===== config.mk =====
export PLATFORM = ihp-sg13g2
export DESIGN_NAME = vector_cmd_sequencer_flat
export DESIGN_NICKNAME = d
export VERILOG_FILES = /design/src/rtl/vector_cmd_sequencer_if.sv /design/src/rtl/vector_cmd_sequencer.sv /design/src/flat_wrapper.sv
export SDC_FILE = /design/constraint.sdc
export NUM_CORES = 1
export LEC_CHECK = 0
export BUFFER_PORTS_ARGS = -buffer_cell sg13g2_buf_2
export CAP_MARGIN = 5
export CELL_PAD_IN_SITES_DETAIL_PLACEMENT = 0
export CELL_PAD_IN_SITES_GLOBAL_PLACEMENT = 1
export CORE_UTILIZATION = 45
export CTS_BUF_LIST = sg13g2_buf_4 sg13g2_buf_8
export DETAILED_ROUTE_END_ITERATION = 12
export PLACE_DENSITY = 0.91
export SLEW_MARGIN = 20
export SYNTH_ARGS = -nofsm -noshare
export SYNTH_HDL_FRONTEND = slang
export SYNTH_SLANG_ARGS = --single-unit

===== constraint.sdc =====
create_clock -name clk -period 1.2 [get_ports clk]
set_input_delay 0.24 -clock clk [delete_from_list [all_inputs] [get_ports clk]]
set_output_delay 0.24 -clock clk [all_outputs]
set_load 0.03 [all_outputs]

===== src/rtl/vector_cmd_sequencer_if.sv =====
// Bus bundle between the vector command sequencer and its neighbours:
// UART RX/TX, the two vector banks and the compute unit.
// The master side is the sequencer; the slave side is the environment.
interface vector_cmd_sequencer_if #(
    parameter int ADDR_W    = 10,
    parameter int RES_BYTES = 4
);
    logic                   rx_ready;
    logic [7:0]             rx_data;
    logic                   wr_en_a;
    logic                   wr_en_b;
    logic [ADDR_W-1:0]      wr_addr;
    logic [7:0]             wr_data;
    logic [7:0]             op_code;
    logic                   op_start;
    logic                   op_done;
    logic [RES_BYTES*8-1:0] result;
    logic                   tx_start;
    logic [7:0]             tx_data;
    logic                   tx_busy;
    logic                   busy;
    logic                   rx_drop;

    modport master (
        input  rx_ready, rx_data, op_done, result, tx_busy,
        output wr_en_a, wr_en_b, wr_addr, wr_data, op_code, op_start,
               tx_start, tx_data, busy, rx_drop
    );

    modport slave (
        output rx_ready, rx_data, op_done, result, tx_busy,
        input  wr_en_a, wr_en_b, wr_addr, wr_data, op_code, op_start,
               tx_start, tx_data, busy, rx_drop
    );
endinterface


===== src/rtl/vector_cmd_sequencer.sv =====
// UART command sequencer for the vector coprocessor.
// Header 0x00 starts a vector load (bank select byte, then VEC_LEN data
// bytes); any other header is a command that launches the compute unit and
// returns its result over UART TX, most significant byte first.
// Every output is a register; the comb block computes all next values.
module vector_cmd_sequencer #(
    parameter int VEC_LEN   = 1024,
    parameter int ADDR_W    = 10,
    parameter int RES_BYTES = 4
) (
    input  logic                   clk,
    input  logic                   reset,
    vector_cmd_sequencer_if.master bus
);

    localparam int IDX_W = (RES_BYTES > 1) ? $clog2(RES_BYTES) : 1;
    localparam logic [ADDR_W-1:0] LAST_ADDR = ADDR_W'(VEC_LEN - 1);
    localparam logic [IDX_W-1:0]  LAST_IDX  = IDX_W'(RES_BYTES - 1);

    typedef enum logic [2:0] {
        IDLE,
        GET_BANK,
        LOAD,
        EXEC,
        WAIT_DONE,
        TX_SEND,
        TX_WAIT
    } state_t;

    state_t                 r_state,   w_state;
    logic [ADDR_W-1:0]      r_cnt,     w_cnt;
    logic                   r_bankSel, w_bankSel;
    logic [RES_BYTES*8-1:0] r_shift,   w_shift;
    logic [IDX_W-1:0]       r_idx,     w_idx;
    logic                   r_txFirst, w_txFirst;
    logic                   r_wrEnA,   w_wrEnA;
    logic                   r_wrEnB,   w_wrEnB;
    logic [ADDR_W-1:0]      r_wrAddr,  w_wrAddr;
    logic [7:0]             r_wrData,  w_wrData;
    logic [7:0]             r_opCode,  w_opCode;
    logic                   r_opStart, w_opStart;
    logic                   r_txStart, w_txStart;
    logic [7:0]             r_txData,  w_txData;
    logic                   r_busy,    w_busy;
    logic                   r_rxDrop,  w_rxDrop;

    // Next-state and next-output logic; pulses default low, everything else holds
    always_comb begin
        w_state   = r_state;
        w_cnt     = r_cnt;
        w_bankSel = r_bankSel;
        w_shift   = r_shift;
        w_idx     = r_idx;
        w_txFirst = r_txFirst;
        w_wrEnA   = 1'b0;
        w_wrEnB   = 1'b0;
        w_wrAddr  = r_wrAddr;
        w_wrData  = r_wrData;
        w_opCode  = r_opCode;
        w_opStart = 1'b0;
        w_txStart = 1'b0;
        w_txData  = r_txData;
        w_rxDrop  = r_rxDrop;

        case (r_state)
            IDLE: begin
                if (bus.rx_ready) begin
                    if (bus.rx_data == 8'h00) begin
                        w_state = GET_BANK;
                    end else begin
                        w_opCode = bus.rx_data;
                        w_state  = EXEC;
                    end
                end
            end
            GET_BANK: begin
                if (bus.rx_ready) begin
                    w_bankSel = (bus.rx_data != 8'h00);
                    w_cnt     = '0;
                    w_state   = LOAD;
                end
            end
            LOAD: begin
                if (bus.rx_ready) begin
                    w_wrEnA  = ~r_bankSel;
                    w_wrEnB  = r_bankSel;
                    w_wrAddr = r_cnt;
                    w_wrData = bus.rx_data;
                    if (r_cnt == LAST_ADDR) begin
                        w_state = IDLE;
                    end else begin
                        w_cnt = r_cnt + 1'b1;
                    end
                end
            end
            EXEC: begin
                w_opStart = 1'b1;
                w_state   = WAIT_DONE;
            end
            WAIT_DONE: begin
                if (bus.op_done) begin
                    w_shift = bus.result;
                    w_idx   = '0;
                    w_state = TX_SEND;
                end
            end
            TX_SEND: begin
                if (!bus.tx_busy) begin
                    w_txStart = 1'b1;
                    w_txData  = r_shift[RES_BYTES*8-1 -: 8];
                    w_shift   = r_shift << 8;
                    w_txFirst = 1'b1;
                    w_state   = TX_WAIT;
                end
            end
            TX_WAIT: begin
                if (r_txFirst) begin
                    w_txFirst = 1'b0;
                end else if (!bus.tx_busy) begin
                    if (r_idx == LAST_IDX) begin
                        w_state = IDLE;
                    end else begin
                        w_idx   = r_idx + 1'b1;
                        w_state = TX_SEND;
                    end
                end
            end
            default: begin
                w_state = IDLE;
            end
        endcase

        if (bus.rx_ready && (r_state == EXEC || r_state == WAIT_DONE ||
                             r_state == TX_SEND || r_state == TX_WAIT)) begin
            w_rxDrop = 1'b1;
        end

        w_busy = (w_state != IDLE);
    end

    // State and output registers, cleared together by the synchronous reset
    always_ff @(posedge clk) begin
        if (reset) begin
            r_state   <= IDLE;
            r_cnt     <= '0;
            r_bankSel <= 1'b0;
            r_shift   <= '0;
            r_idx     <= '0;
            r_txFirst <= 1'b0;
            r_wrEnA   <= 1'b0;
            r_wrEnB   <= 1'b0;
            r_wrAddr  <= '0;
            r_wrData  <= '0;
            r_opCode  <= '0;
            r_opStart <= 1'b0;
            r_txStart <= 1'b0;
            r_txData  <= '0;
            r_busy    <= 1'b0;
            r_rxDrop  <= 1'b0;
        end else begin
            r_state   <= w_state;
            r_cnt     <= w_cnt;
            r_bankSel <= w_bankSel;
            r_shift   <= w_shift;
            r_idx     <= w_idx;
            r_txFirst <= w_txFirst;
            r_wrEnA   <= w_wrEnA;
            r_wrEnB   <= w_wrEnB;
            r_wrAddr  <= w_wrAddr;
            r_wrData  <= w_wrData;
            r_opCode  <= w_opCode;
            r_opStart <= w_opStart;
            r_txStart <= w_txStart;
            r_txData  <= w_txData;
            r_busy    <= w_busy;
            r_rxDrop  <= w_rxDrop;
        end
    end

    assign bus.wr_en_a  = r_wrEnA;
    assign bus.wr_en_b  = r_wrEnB;
    assign bus.wr_addr  = r_wrAddr;
    assign bus.wr_data  = r_wrData;
    assign bus.op_code  = r_opCode;
    assign bus.op_start = r_opStart;
    assign bus.tx_start = r_txStart;
    assign bus.tx_data  = r_txData;
    assign bus.busy     = r_busy;
    assign bus.rx_drop  = r_rxDrop;

endmodule


===== src/flat_wrapper.sv =====
// flat-port wrapper written by rule: the top's interface ports become plain ports
module vector_cmd_sequencer_flat 
#(
    parameter int VEC_LEN   = 1024,
    parameter int ADDR_W    = 10,
    parameter int RES_BYTES = 4
)
  (clk, reset, bus_rx_ready, bus_rx_data, bus_op_done, bus_result, bus_tx_busy, bus_wr_en_a, bus_wr_en_b, bus_wr_addr, bus_wr_data, bus_op_code, bus_op_start, bus_tx_start, bus_tx_data, bus_busy, bus_rx_drop);
  vector_cmd_sequencer_if #(.ADDR_W(ADDR_W), .RES_BYTES(RES_BYTES)) bus_i ();
  input  logic clk;
  input  logic reset;
  input wire logic [$bits(bus_i.rx_ready)-1:0] bus_rx_ready;
  input wire logic [$bits(bus_i.rx_data)-1:0] bus_rx_data;
  input wire logic [$bits(bus_i.op_done)-1:0] bus_op_done;
  input wire logic [$bits(bus_i.result)-1:0] bus_result;
  input wire logic [$bits(bus_i.tx_busy)-1:0] bus_tx_busy;
  output wire logic [$bits(bus_i.wr_en_a)-1:0] bus_wr_en_a;
  output wire logic [$bits(bus_i.wr_en_b)-1:0] bus_wr_en_b;
  output wire logic [$bits(bus_i.wr_addr)-1:0] bus_wr_addr;
  output wire logic [$bits(bus_i.wr_data)-1:0] bus_wr_data;
  output wire logic [$bits(bus_i.op_code)-1:0] bus_op_code;
  output wire logic [$bits(bus_i.op_start)-1:0] bus_op_start;
  output wire logic [$bits(bus_i.tx_start)-1:0] bus_tx_start;
  output wire logic [$bits(bus_i.tx_data)-1:0] bus_tx_data;
  output wire logic [$bits(bus_i.busy)-1:0] bus_busy;
  output wire logic [$bits(bus_i.rx_drop)-1:0] bus_rx_drop;
  assign bus_i.rx_ready = bus_rx_ready;
  assign bus_i.rx_data = bus_rx_data;
  assign bus_i.op_done = bus_op_done;
  assign bus_i.result = bus_result;
  assign bus_i.tx_busy = bus_tx_busy;
  assign bus_wr_en_a = bus_i.wr_en_a;
  assign bus_wr_en_b = bus_i.wr_en_b;
  assign bus_wr_addr = bus_i.wr_addr;
  assign bus_wr_data = bus_i.wr_data;
  assign bus_op_code = bus_i.op_code;
  assign bus_op_start = bus_i.op_start;
  assign bus_tx_start = bus_i.tx_start;
  assign bus_tx_data = bus_i.tx_data;
  assign bus_busy = bus_i.busy;
  assign bus_rx_drop = bus_i.rx_drop;
  vector_cmd_sequencer #(.VEC_LEN(VEC_LEN), .ADDR_W(ADDR_W), .RES_BYTES(RES_BYTES)) u_core (.clk(clk), .reset(reset), .bus(bus_i));
endmodule

== After elaboration in Yosys (flattened, before gate mapping) ==
Cells that the tools add are included.

* Add/subtract/negate cells: 2
* Eq/ne operators: 16
* Mux-type cells: 27
* Bitwise gates (word level): 6
* Reductions and logical operators: 22

{| class="wikitable"
|+ Operators with widths
! operator !! number
|-
| $mux W32 || 2
|-
| $pmux W32 S2 || 1
|-
| $mux W10 || 3
|-
| $mux W3 || 9
|-
| $pmux W3 S7 || 1
|-
| $pmux W10 S2 || 1
|-
| $ne A2 B2 Y1 const B || 8
|-
| $add A10 B1 Y10 const B || 1
|-
| $eq A10 B10 Y1 const B || 1
|-
| $mux W2 || 5
|-
| $eq A3 B3 Y1 const B || 3
|-
| $logic_not A8 Y1 || 1
|-
| $reduce_and A2 Y1 || 4
|-
| $reduce_bool A2 Y1 || 4
|-
| $reduce_bool A8 Y1 || 1
|-
| $eq A3 B2 Y1 const B || 2
|-
| $not A1 Y1 || 6
|-
| $reduce_and A3 Y1 || 2
|-
| $reduce_and A5 Y1 || 1
|-
| $pmux W2 S2 || 1
|-
| $reduce_and A4 Y1 || 1
|-
| $eq A3 B1 Y1 const B || 1
|-
| $logic_not A3 Y1 || 1
|-
| $logic_or A1 B1 Y1 || 3
|-
| other kinds (8) || 10
|}

* Bits in registers: 89
* Bits of input ports: 45
* Word-level logic and storage cells: 89

== Logic depth before layout (Yosys ltp) ==
Gate-level depths: netlist of the first run.

* Word-level depth: 6
* Depth in mapped cells: 8
* Gate-level depth less buffers: 5

== Worst setup path before layout of the first run ==
No wires, ideal clock.

* Path type: register to register
* Start point: reg u_core.r_state[1]
* End point: reg u_core.r_busy (netlist: u_core.bus.busy)
* Arrival time: 0.955 ns
* Data required time: 1.076 ns
* Slack: 0.121 ns
* Cell stages (with the launch flop): 7
* Clock period less this slack: 1.079 ns
* Cell sequence: dfrbpq_1 -> buf_16 -> nand2b_2 -> nor3_2 -> nand2_2 -> and4_1 -> a21oi_2

* Longest elaborated chain between the ends: 4
* Elaborated cells on any way between the ends: 17
* Those cells by class: 6 x eq/ne; 9 x mux; 2 x reduce/logical

{| class="wikitable"
|+ RTL lines
! what !! line !! source
|-
| start, declared || vector_cmd_sequencer.sv:30 || <nowiki>state_t r_state, w_state;</nowiki>
|-
| start signal, assigned || vector_cmd_sequencer.sv:161 || <nowiki>r_state <= w_state;</nowiki>
|-
| $mux W3, on equally long branches || vector_cmd_sequencer.sv:119, vector_cmd_sequencer.sv:89 ||
|-
| $mux W3, on equally long branches || vector_cmd_sequencer.sv:117, vector_cmd_sequencer.sv:84 ||
|-
| $pmux W3 S7 (*) || vector_cmd_sequencer.sv:65 || <nowiki>case (r_state)</nowiki>
|-
| $reduce_bool A3 Y1 (*) || vector_cmd_sequencer.sv:138 || <nowiki>w_busy = (w_state != IDLE);</nowiki>
|-
| end signal, assigned || vector_cmd_sequencer.sv:175 || <nowiki>r_busy <= w_busy;</nowiki>
|-
| end, declared || vector_cmd_sequencer.sv:44 || <nowiki>logic r_busy, w_busy;</nowiki>
|}

Every way passes the cells marked *; elsewhere a longest branch is shown, timed or not.
A chain may end at the register's enable or synchronous reset.

== Final worst setup path of the first run ==
* Start point: reg u_core.r_cnt[7]
* End point: reg u_core.r_cnt[6]

* Longest elaborated chain between the ends: 3

{| class="wikitable"
|+ RTL lines
! what !! line !! source
|-
| start, declared || vector_cmd_sequencer.sv:31 || <nowiki>logic [ADDR_W-1:0] r_cnt, w_cnt;</nowiki>
|-
| start signal, assigned || vector_cmd_sequencer.sv:162 || <nowiki>r_cnt <= w_cnt;</nowiki>
|-
| $eq A10 B10 Y1 || vector_cmd_sequencer.sv:89 || <nowiki>if (r_cnt == LAST_ADDR) begin</nowiki>
|-
| $ne A2 B2 Y1 (no line) || n/a ||
|-
| $reduce_and A4 Y1 (no line) || n/a ||
|}

No other way between the ends.

==> results.cfg, run 1 <==
[power_and_ir_drop]
finalPower_mw = 8.06
switching_share_pct = 22.7
p_leak_nw = 474
p_sw_mw = 1.83
pwr-share-comb_pct = 19.9
seqPwrFrac_pct = 58.0
power.internal_mw = 6.23
power_density_nw_per_um2 = 821
clkPwrFrac_pct = 22.1
peakVddDrop_v = 0.0327

[critical_path]
cpPeakStageDelay_ns = 0.22
path_delay_family = simple AND/OR/NAND/NOR gates
cpMaxStageDelayCell = dfrbpq_1
crit_type = reg -> reg
worst-path-buf-inv = 0
start_kind = register
worstPathArrival_ns = 1.31
end_kind = register
required_ns = 1.39
cp_cell_sequence = nand4_1, nor4_2, a21o_2, nor2_1, nor3_1
crit_fanout = 5

[floorplanning]
fp.dieW_um = 166
ios = 85
num_rows = 34
start_util_pct = 46.0
die_area_um2 = 27500
die_h_um = 166
n_tap_cell = 0
core_area_um2 = 16800

[synth]
synth_ff_type = dfrbpq_1
yosys_warnings = 1
yosys-top-cells-area = dfrbpq_1 57%, nor2_1 6.9%, nand2_1 6.8%
syn_area_um2 = 7710
synthCells = 451
netlist.top_cell.by_area = dfrbpq_1
syn_area_per_cell_um2 = 17.1
synth_top_area_share_pct = 56.5
synth_cell_types = 32
ys_ff_latch = 89
seq_area_frac_synth_pct = 56.5

[timing]
worst_slew_pin_slew_ns = 0.258
max_freq_mhz = 895
hold_violations = 0
finalMaxSlewViolations = 0
drv_fanout = 1
period_minus_slack_ns = 1.12
rsz0062_at_grt = false
finalCritPeriodShare_pct = 93.1
skew_ns = 0.00414
slew_headroom_pct = 89.7
fin_setup_tns_ns = 0
setup_viol = 0

[route]
vias_per_cell = 5.18
finalWirelength_um = 14100
ant_nets = 0
dr.pass1.iters = 6
via_count = 3510
wl_per_cell_um = 20.9
drc = 0
drt_iter0_markers = 140

[layout]
diodes = 0
nets = 718
area_delta_synth_final_pct = 27.4
num-fill-cells = 956
layout-drive-gt1-share_pct = 19.3

[placed_design]
gp_congestion = 0.527
detailed_place_hpwl_um = 11300
portBuffers = 84

[global_route]
grt_pass1_vias = 3738
grt_util_metal4_pct = 0
grt_pass1_wl_um = 22900
track_usage_pct = 7.18
grt_max_degree = 17
gr-usage-metal2_pct = 18.0
grt_busiest_layer = Metal2
gr-total-overflow = 0
use_metal3_pct = 11.5
antenna_found_initial = 0

[clocking]
postCtsResizedCells = 0
cts_buffer_depth = 2
cts_tree = built
cts_hold_buf = 0
clk_latency_ns = 0.33
clk_pin_slew_ns = 0.04
post-cts-setup-buffers = 0
numCtsBuffers = 17
cts_max_level = 4
cts_root_buf = buf_4
clock_sinks = 89

[run]
cap_violations = 0

[outcome]
violations = max-fanout violations
outcome = finished, violations left

[worst_hold_path]
min_path_type = in -> reg
-- state kept, by name (all words and copies together) (netlist names) --
register             count
u_core.r_shift          32
u_core.bus.wr_addr      10
u_core.r_cnt            10
u_core.bus.op_code       8
u_core.bus.tx_data       8
u_core.bus.wr_data       8
u_core.r_state           3
u_core.r_idx             2
u_core.bus.busy          1
u_core.bus.op_start      1
u_core.bus.rx_drop       1
u_core.bus.tx_start      1
u_core.bus.wr_en_a       1
u_core.bus.wr_en_b       1
u_core.r_bankSel         1
u_core.r_txFirst         1
-- per-layer routing --
metal / vias up / wire, um
Metal5: - / 8
Metal4: 2 / 230
Metal3: 40 / 6450
Metal2: 1519 / 7460
Metal1: 1949 / -
-- worst paths after layout --
check                                              to  cells past startpoint                from  slack (ns)
worst max-delay path                  u_core.r_cnt[6]                      5     u_core.r_cnt[7]        0.08
worst max register to register        u_core.r_cnt[6]                      5     u_core.r_cnt[7]        0.08
worst min register to register     u_core.bus.rx_drop                      2  u_core.bus.rx_drop        0.28
worst min-delay path            u_core.bus.wr_data[5]                      3      bus_rx_data[5]        0.09
-- metrics by stage --
step,instances,hold slack (ns),utilization (%),area (um^2),setup WS (ns)
finish,678,0.0925,58.5,9820,0.0823
floorplan,539,0.249,-,8350,0.121
global route,678,0.0715,58.5,9820,0.00297
global placement,654,0.270,55.7,9340,0.0496
CTS,678,0.0770,58.3,9770,0.00599
detailed placement,654,0.279,55.7,9340,0.0119
-- Yosys cell counts, drive strengths merged, types with 4 or more instances --
| library cell | n |
|---|---|
| a21oi | 54 |
| a22oi | 11 |
| and2 | 6 |
| buf | 27 |
| dfrbpq | 89 |
| inv | 7 |
| mux2 | 26 |
| nand2 | 74 |
| nand2b | 10 |
| nand3 | 4 |
| nor2 | 76 |
| nor3 | 35 |
| o21ai | 10 |
-- logic make-up after synthesis --
family / count (synthesis) / share of synthesized area, %
other cells: 1 / 0.0941
buf+inv: 34 / 3.91
mux: 26 / 6.14
xor+xnor: 2 / 0.376
flops: 89 / 56.5
compound gates: 79 / 9.83
simple gates: 220 / 23.1
-- tightest hold or removal path, cell delays in order --
cell and delay [ns]:
buf_2 0.07, nand2_1 0.04, a21oi_1 0.05
-- layout make-up --
| cell class | instances | area (um^2) | area share (%) |
|---|---|---|---|
| inverters | 7 | 38.1 | 0.388 |
| repair buffers | 142 | 1260 | 12.9 |
| clock buffers | 17 | 392 | 3.99 |
| multi-input cells | 327 | 3080 | 31.4 |
| flip-flops and latches | 89 | 4360 | 44.4 |
| clock inverters | 7 | 38.1 | 0.388 |
| tie cells | 89 | 646 | 6.58 |
-- power by group through the flow --
| stage | clock network [mW] | logic [mW] | registers [mW] |
|---|---|---|---|
| CTS | 1.84 | 1.58 | 4.67 |
| detailed placement | 0 | 1.58 | 4.71 |
| floorplan | 0 | 1.03 | 4.79 |
| finish | 1.78 | 1.61 | 4.67 |
| global route | 1.96 | 1.79 | 4.70 |
| global placement | 0 | 1.55 | 4.71 |
-- placed cells by master, fill, tap and decap left out, drive strengths merged --
| cell | instances |
|---|---|
| a21o | 3 |
| a21oi | 54 |
| a221oi | 1 |
| a22oi | 11 |
| and2 | 6 |
| and3 | 3 |
| and4 | 1 |
| buf | 159 |
| dfrbpq | 89 |
| inv | 14 |
| mux2 | 26 |
| nand2 | 74 |
| nand2b | 10 |
| nand3 | 4 |
| nand4 | 3 |
| nor2 | 76 |
| nor2b | 2 |
| nor3 | 35 |
| nor4 | 3 |
| o21ai | 10 |
| or2 | 3 |
| tiehi | 89 |
| xnor2 | 2 |
No activity file was read; power rests on OpenSTA's default activity.
==> run 2, diff against run 1 <==
Settings changed: SETUP_SLACK_MARGIN from default to 0.3.
==> results.cfg, run 2 (synthesized netlist as in run 1, its figures left out) <==
[power_and_ir_drop]
seqPwrFrac_pct = 52.5
power.internal_mw = 6.86
p_leak_nw = 411
clkPwrFrac_pct = 20.3
switching_share_pct = 24.2
pwr-share-comb_pct = 27.2
p_sw_mw = 2.19
peakVddDrop_v = 0.0224
power_density_nw_per_um2 = 768

[floorplanning]
n_tap_cell = 0
start_util_pct = 46.0
fp.dieW_um = 166
num_rows = 34
die_h_um = 166
core_area_um2 = 16800
die_area_um2 = 27500
ios = 85

[clocking]
clock_sinks = 89
cts_hold_buf = 0
cts_max_level = 4
numCtsBuffers = 17
cts_buffer_depth = 2
clk_pin_slew_ns = 0.04
cts_root_buf = buf_4
cts_tree = built
clk_latency_ns = 0.33

[placed_design]
place_area_um2 = 9510
detailed_place_hpwl_um = 11500
dp.cells = 653
dp_slack_ns = 0.00940
gp_congestion = 0.520
portBuffers = 84

[timing]
drv_fanout = 1
period_minus_slack_ns = 1.10
hold_ws_ns = 0.100
setup_slack_ns = 0.101
hold_violations = 0
finalCritPeriodShare_pct = 91.6
fin_setup_tns_ns = 0
slew_headroom_pct = 91.6
setup_viol = 0
worst_slew_pin_slew_ns = 0.210
rsz0062_at_grt = true
skew_ns = 0.00467
finalMaxSlewViolations = 0
max_freq_mhz = 910

[critical_path]
start_kind = register
rr_startpoint = u_core.r_state[2]
ff2ff_setup_slack_ns = 0.10
end_kind = register
crit_fanout = 8
crit_type = reg -> reg
reg2reg_depth = 7
rr_endpoint = u_core.bus.wr_addr[7]
required_ns = 1.39
worstPathArrival_ns = 1.29

[global_route]
grt_pass1_vias = 4037
antenna_found_initial = 0
grt_pass1_wl_um = 25400
track_usage_pct = 7.87
gr-total-overflow = 0
grt_max_degree = 17

[layout]
layout-drive-gt1-share_pct = 40.6
largest_reg_flops = 32
area_delta_synth_final_pct = 52.7
final_cell_area_um2 = 11800
nets = 781
fin_cells = 749
diodes = 0
regMostFlops = u_core.r_shift
final_cell_mix = 89 x tiehi, 76 x buf_1, 69 x buf_8
final_common_cell = tiehi

[outcome]
violations = max-fanout violations
outcome = finished, violations left

[worst_hold_path]
min_path_type = in -> reg
worstHoldStart = bus_rx_data[3]
hold_end = u_core.bus.wr_data[3]
whs_path_depth = 3

[route]
wl_per_cell_um = 22.4
ant_nets = 0
vias_per_cell = 5.18
drc = 0
finalWirelength_um = 16800
via_count = 3883
dr.pass1.iters = 4
drt_iter0_markers = 185

[run]
cap_violations = 0
run 2: metrics by stage:
step | power, mW | util, %
floorplan | 6.03 | -
global placement | 6.36 | 56.7
detailed placement | 6.41 | 56.7
CTS | 8.68 | 64.9
global route | 9.42 | 70.2
finish | 9.04 | 70.2
run 2: worst max path at each step:
| stage | from | to | slack (ns) | cells past startpoint |
|---|---|---|---|---|
| after floorplan | u_core.r_state[1] | u_core.bus.busy | 0.13 | 6 |
| after global placement | u_core.r_state[2] | u_core.bus.wr_data[0] | 0.03 | 7 |
| after detailed placement | u_core.r_state[2] | u_core.bus.wr_data[0] | 0.009 | 7 |
| after CTS | u_core.r_state[1] | u_core.r_cnt[8] | 0.12 | 6 |
| after global routing | u_core.r_state[2] | u_core.bus.wr_addr[7] | 0.002 | 7 |
| final | u_core.r_state[2] | u_core.bus.wr_addr[7] | 0.10 | 7 |
run 2: cell type report:
class	count	area, um^2
Tie cell	89	646
Sequential cell	89	4430
Clock buffer	17	392
Inverter	7	39.9
Multi-Input combinational cell	327	3560
Fill cell	766	5000
Clock inverter	15	81.6
Timing Repair Buffer	205	2630
run 2: metal layers:
| metal | wire length (um) | global-route usage, % | up-vias |
|---|---|---|---|
| Metal5 | 0 | 0 | - |
| Metal4 | 320 | 0 | 0 |
| Metal3 | 6730 | 11.7 | 58 |
| Metal2 | 9740 | 20.8 | 1734 |
| Metal1 | - | - | 2091 |
run 2: power groups by stage:
stage	registers [mW]	clock network, mW	logic (mW)
2_1_floorplan	4.82	0	1.21
3_3_place_gp	4.74	0	1.62
3_5_place_dp	4.75	0	1.65
4_1_cts	4.71	1.87	2.09
5_1_grt	4.77	2.00	2.66
6_report	4.75	1.84	2.46
run 2: critical path, stage by stage, from the launching register on:
cell,delay [ns]
dfrbpq_2,0.19
buf_2,0.11
nor2_2,0.09
and2_1,0.10
and2_2,0.18
buf_2,0.13
nand2_2,0.05
a21oi_1,0.10
run 2: repair_timing:
item,in CTS,in global routing
pin swaps,42,30
resized for setup,122,120
setup buffers,34,30
setup endpoints to repair,98,126
==> run 3, diff against run 2 <==
Settings changed: CORE_MARGIN from default to 17.
==> results.cfg, run 3 (synthesized netlist as in run 1, its figures left out) <==
[clocking]
clk_pin_slew_ns = 0.04
cts_max_level = 4
cts_buffer_depth = 2
numCtsBuffers = 17
cts_root_buf = buf_4
clock_sinks = 89
cts_tree = built
clk_latency_ns = 0.34

[global_route]
grt_pass1_wl_um = 24900
grt_pass1_vias = 3960
use_metal3_pct = 11.8
grt_max_degree = 17
grt_util_metal4_pct = 0
gr-total-overflow = 0
track_usage_pct = 8.00
grt_busiest_layer = Metal2
gr-usage-metal2_pct = 21.3
antenna_found_initial = 0

[critical_path]
crit_top_cell = buf_8
cpMaxStageDelayCell = dfrbpq_2
crit_path_start = u_core.r_state[0]
start_kind = register
worstPathArrival_ns = 1.30
crit_fanout = 8
cp_cell_sequence = buf_8, nor2_2, and2_1, and2_2, buf_2, buf_8, nand2_2, a21oi_2
end_kind = register
crit_type = reg -> reg
rr_startpoint = u_core.r_state[0]
required_ns = 1.41
cpPeakStageDelay_ns = 0.22

[floorplanning]
start_util_pct = 46.0
die_h_um = 165
die_area_um2 = 27200
ios = 85
n_tap_cell = 0
core_area_um2 = 16800
num_rows = 34
fp.dieW_um = 165

[placed_design]
dp.cells = 646
dp_slack_ns = -0.0397
gp_congestion = 0.497
portBuffers = 84
detailed_place_hpwl_um = 11200

[timing]
fin_setup_tns_ns = 0
hold_violations = 0
skew_ns = 0.00928
drv_fanout = 1
slew_headroom_pct = 90.6
worst_slew_pin_slew_ns = 0.235
finalMaxSlewViolations = 0
finalCritPeriodShare_pct = 91.2
setup_slack_ns = 0.106
max_freq_mhz = 914
rsz0062_at_grt = true
setup_viol = 0
period_minus_slack_ns = 1.09

[route]
vias_per_cell = 5.22
ant_nets = 0
via_count = 3955
finalWirelength_um = 17200
dr.pass1.iters = 4
wl_per_cell_um = 22.7
drt_iter0_markers = 203
drc = 0

[layout]
layout-drive-gt1-share_pct = 48.5
num-fill-cells = 690
final_util_pct = 73.8
regMostFlops = u_core.r_shift
final_cell_mix = 89 x tiehi, 77 x buf_8, 73 x buf_1
area_delta_synth_final_pct = 60.7
final_common_cell = tiehi
fin_cells = 757
diodes = 0
nets = 789
largest_reg_flops = 32

[outcome]
outcome = finished, violations left
violations = max-fanout violations

[run]
cap_violations = 0

[power_and_ir_drop]
p_leak_nw = 395
finalPower_mw = 9.44
peakVddDrop_v = 0.0172
power_density_nw_per_um2 = 762

[worst_hold_path]
min_path_type = in -> reg
worstHoldStart = bus_result[2]
==> run 3: cell types whose count changed in the layout (fill, tap and decap cells not counted), sizes merged <==
cell and delta:
buf +8
==> run 3: final cells by class <==
class	count	area, um^2	share of cell area (%)
Clock buffer	17	392	3.16
Clock inverter	15	81.6	0.659
Inverter	7	38.1	0.308
Multi-Input combinational cell	327	3800	30.7
Sequential cell	89	4440	35.8
Tie cell	89	646	5.21
Timing Repair Buffer	213	3000	24.2
==> run 3: metrics by stage <==
stage               hold slack [ns]  instance area [um^2]
floorplan                     0.249                  8630
global placement              0.267                  9360
detailed placement            0.277                  9360
CTS                          0.0670                 11100
global route                 0.0536                 12400
finish                       0.0909                 12400
==> run 3: path summary, 6_finish.rpt <==
path	to	slack, ns	cells past startpoint
max reg2reg	u_core.bus.wr_data[2]	0.11	8
max	u_core.bus.wr_data[2]	0.11	8
min	u_core.r_shift[2]	0.09	3
min reg2reg	u_core.bus.wr_en_a	0.29	1
==> run 3: worst max-delay path: cells and delay by family, from the launching register on <==
kind                   cells  cell delay, ns
AO/OA/AOI/OAI              1            0.08
buffers and inverters      3            0.29
flip-flops                 1            0.22
AND/OR/NAND/NOR            4            0.37
==> run 3: layer usage <==
metal | up-vias | routed length [um]
Metal4 | 0 | 589
Metal3 | 87 | 6720
Metal1 | 2117 | -
Metal2 | 1751 | 9840
Metal5 | - | 0
==> run 3: report_power, final <==
part	switching, mW	total [mW]	internal [mW]
logic	1.31	2.83	1.53
clock network	0.807	1.85	1.04
registers	0.196	4.75	4.56
total	2.31	9.44	7.13
==> run 3: timing repair <==
action,CTS,global route
hold buffers,0,0
resized for setup,156,172
endpoints found under the setup margin,106,126
setup buffers,39,40
gates cloned,0,0
pin swaps,53,57
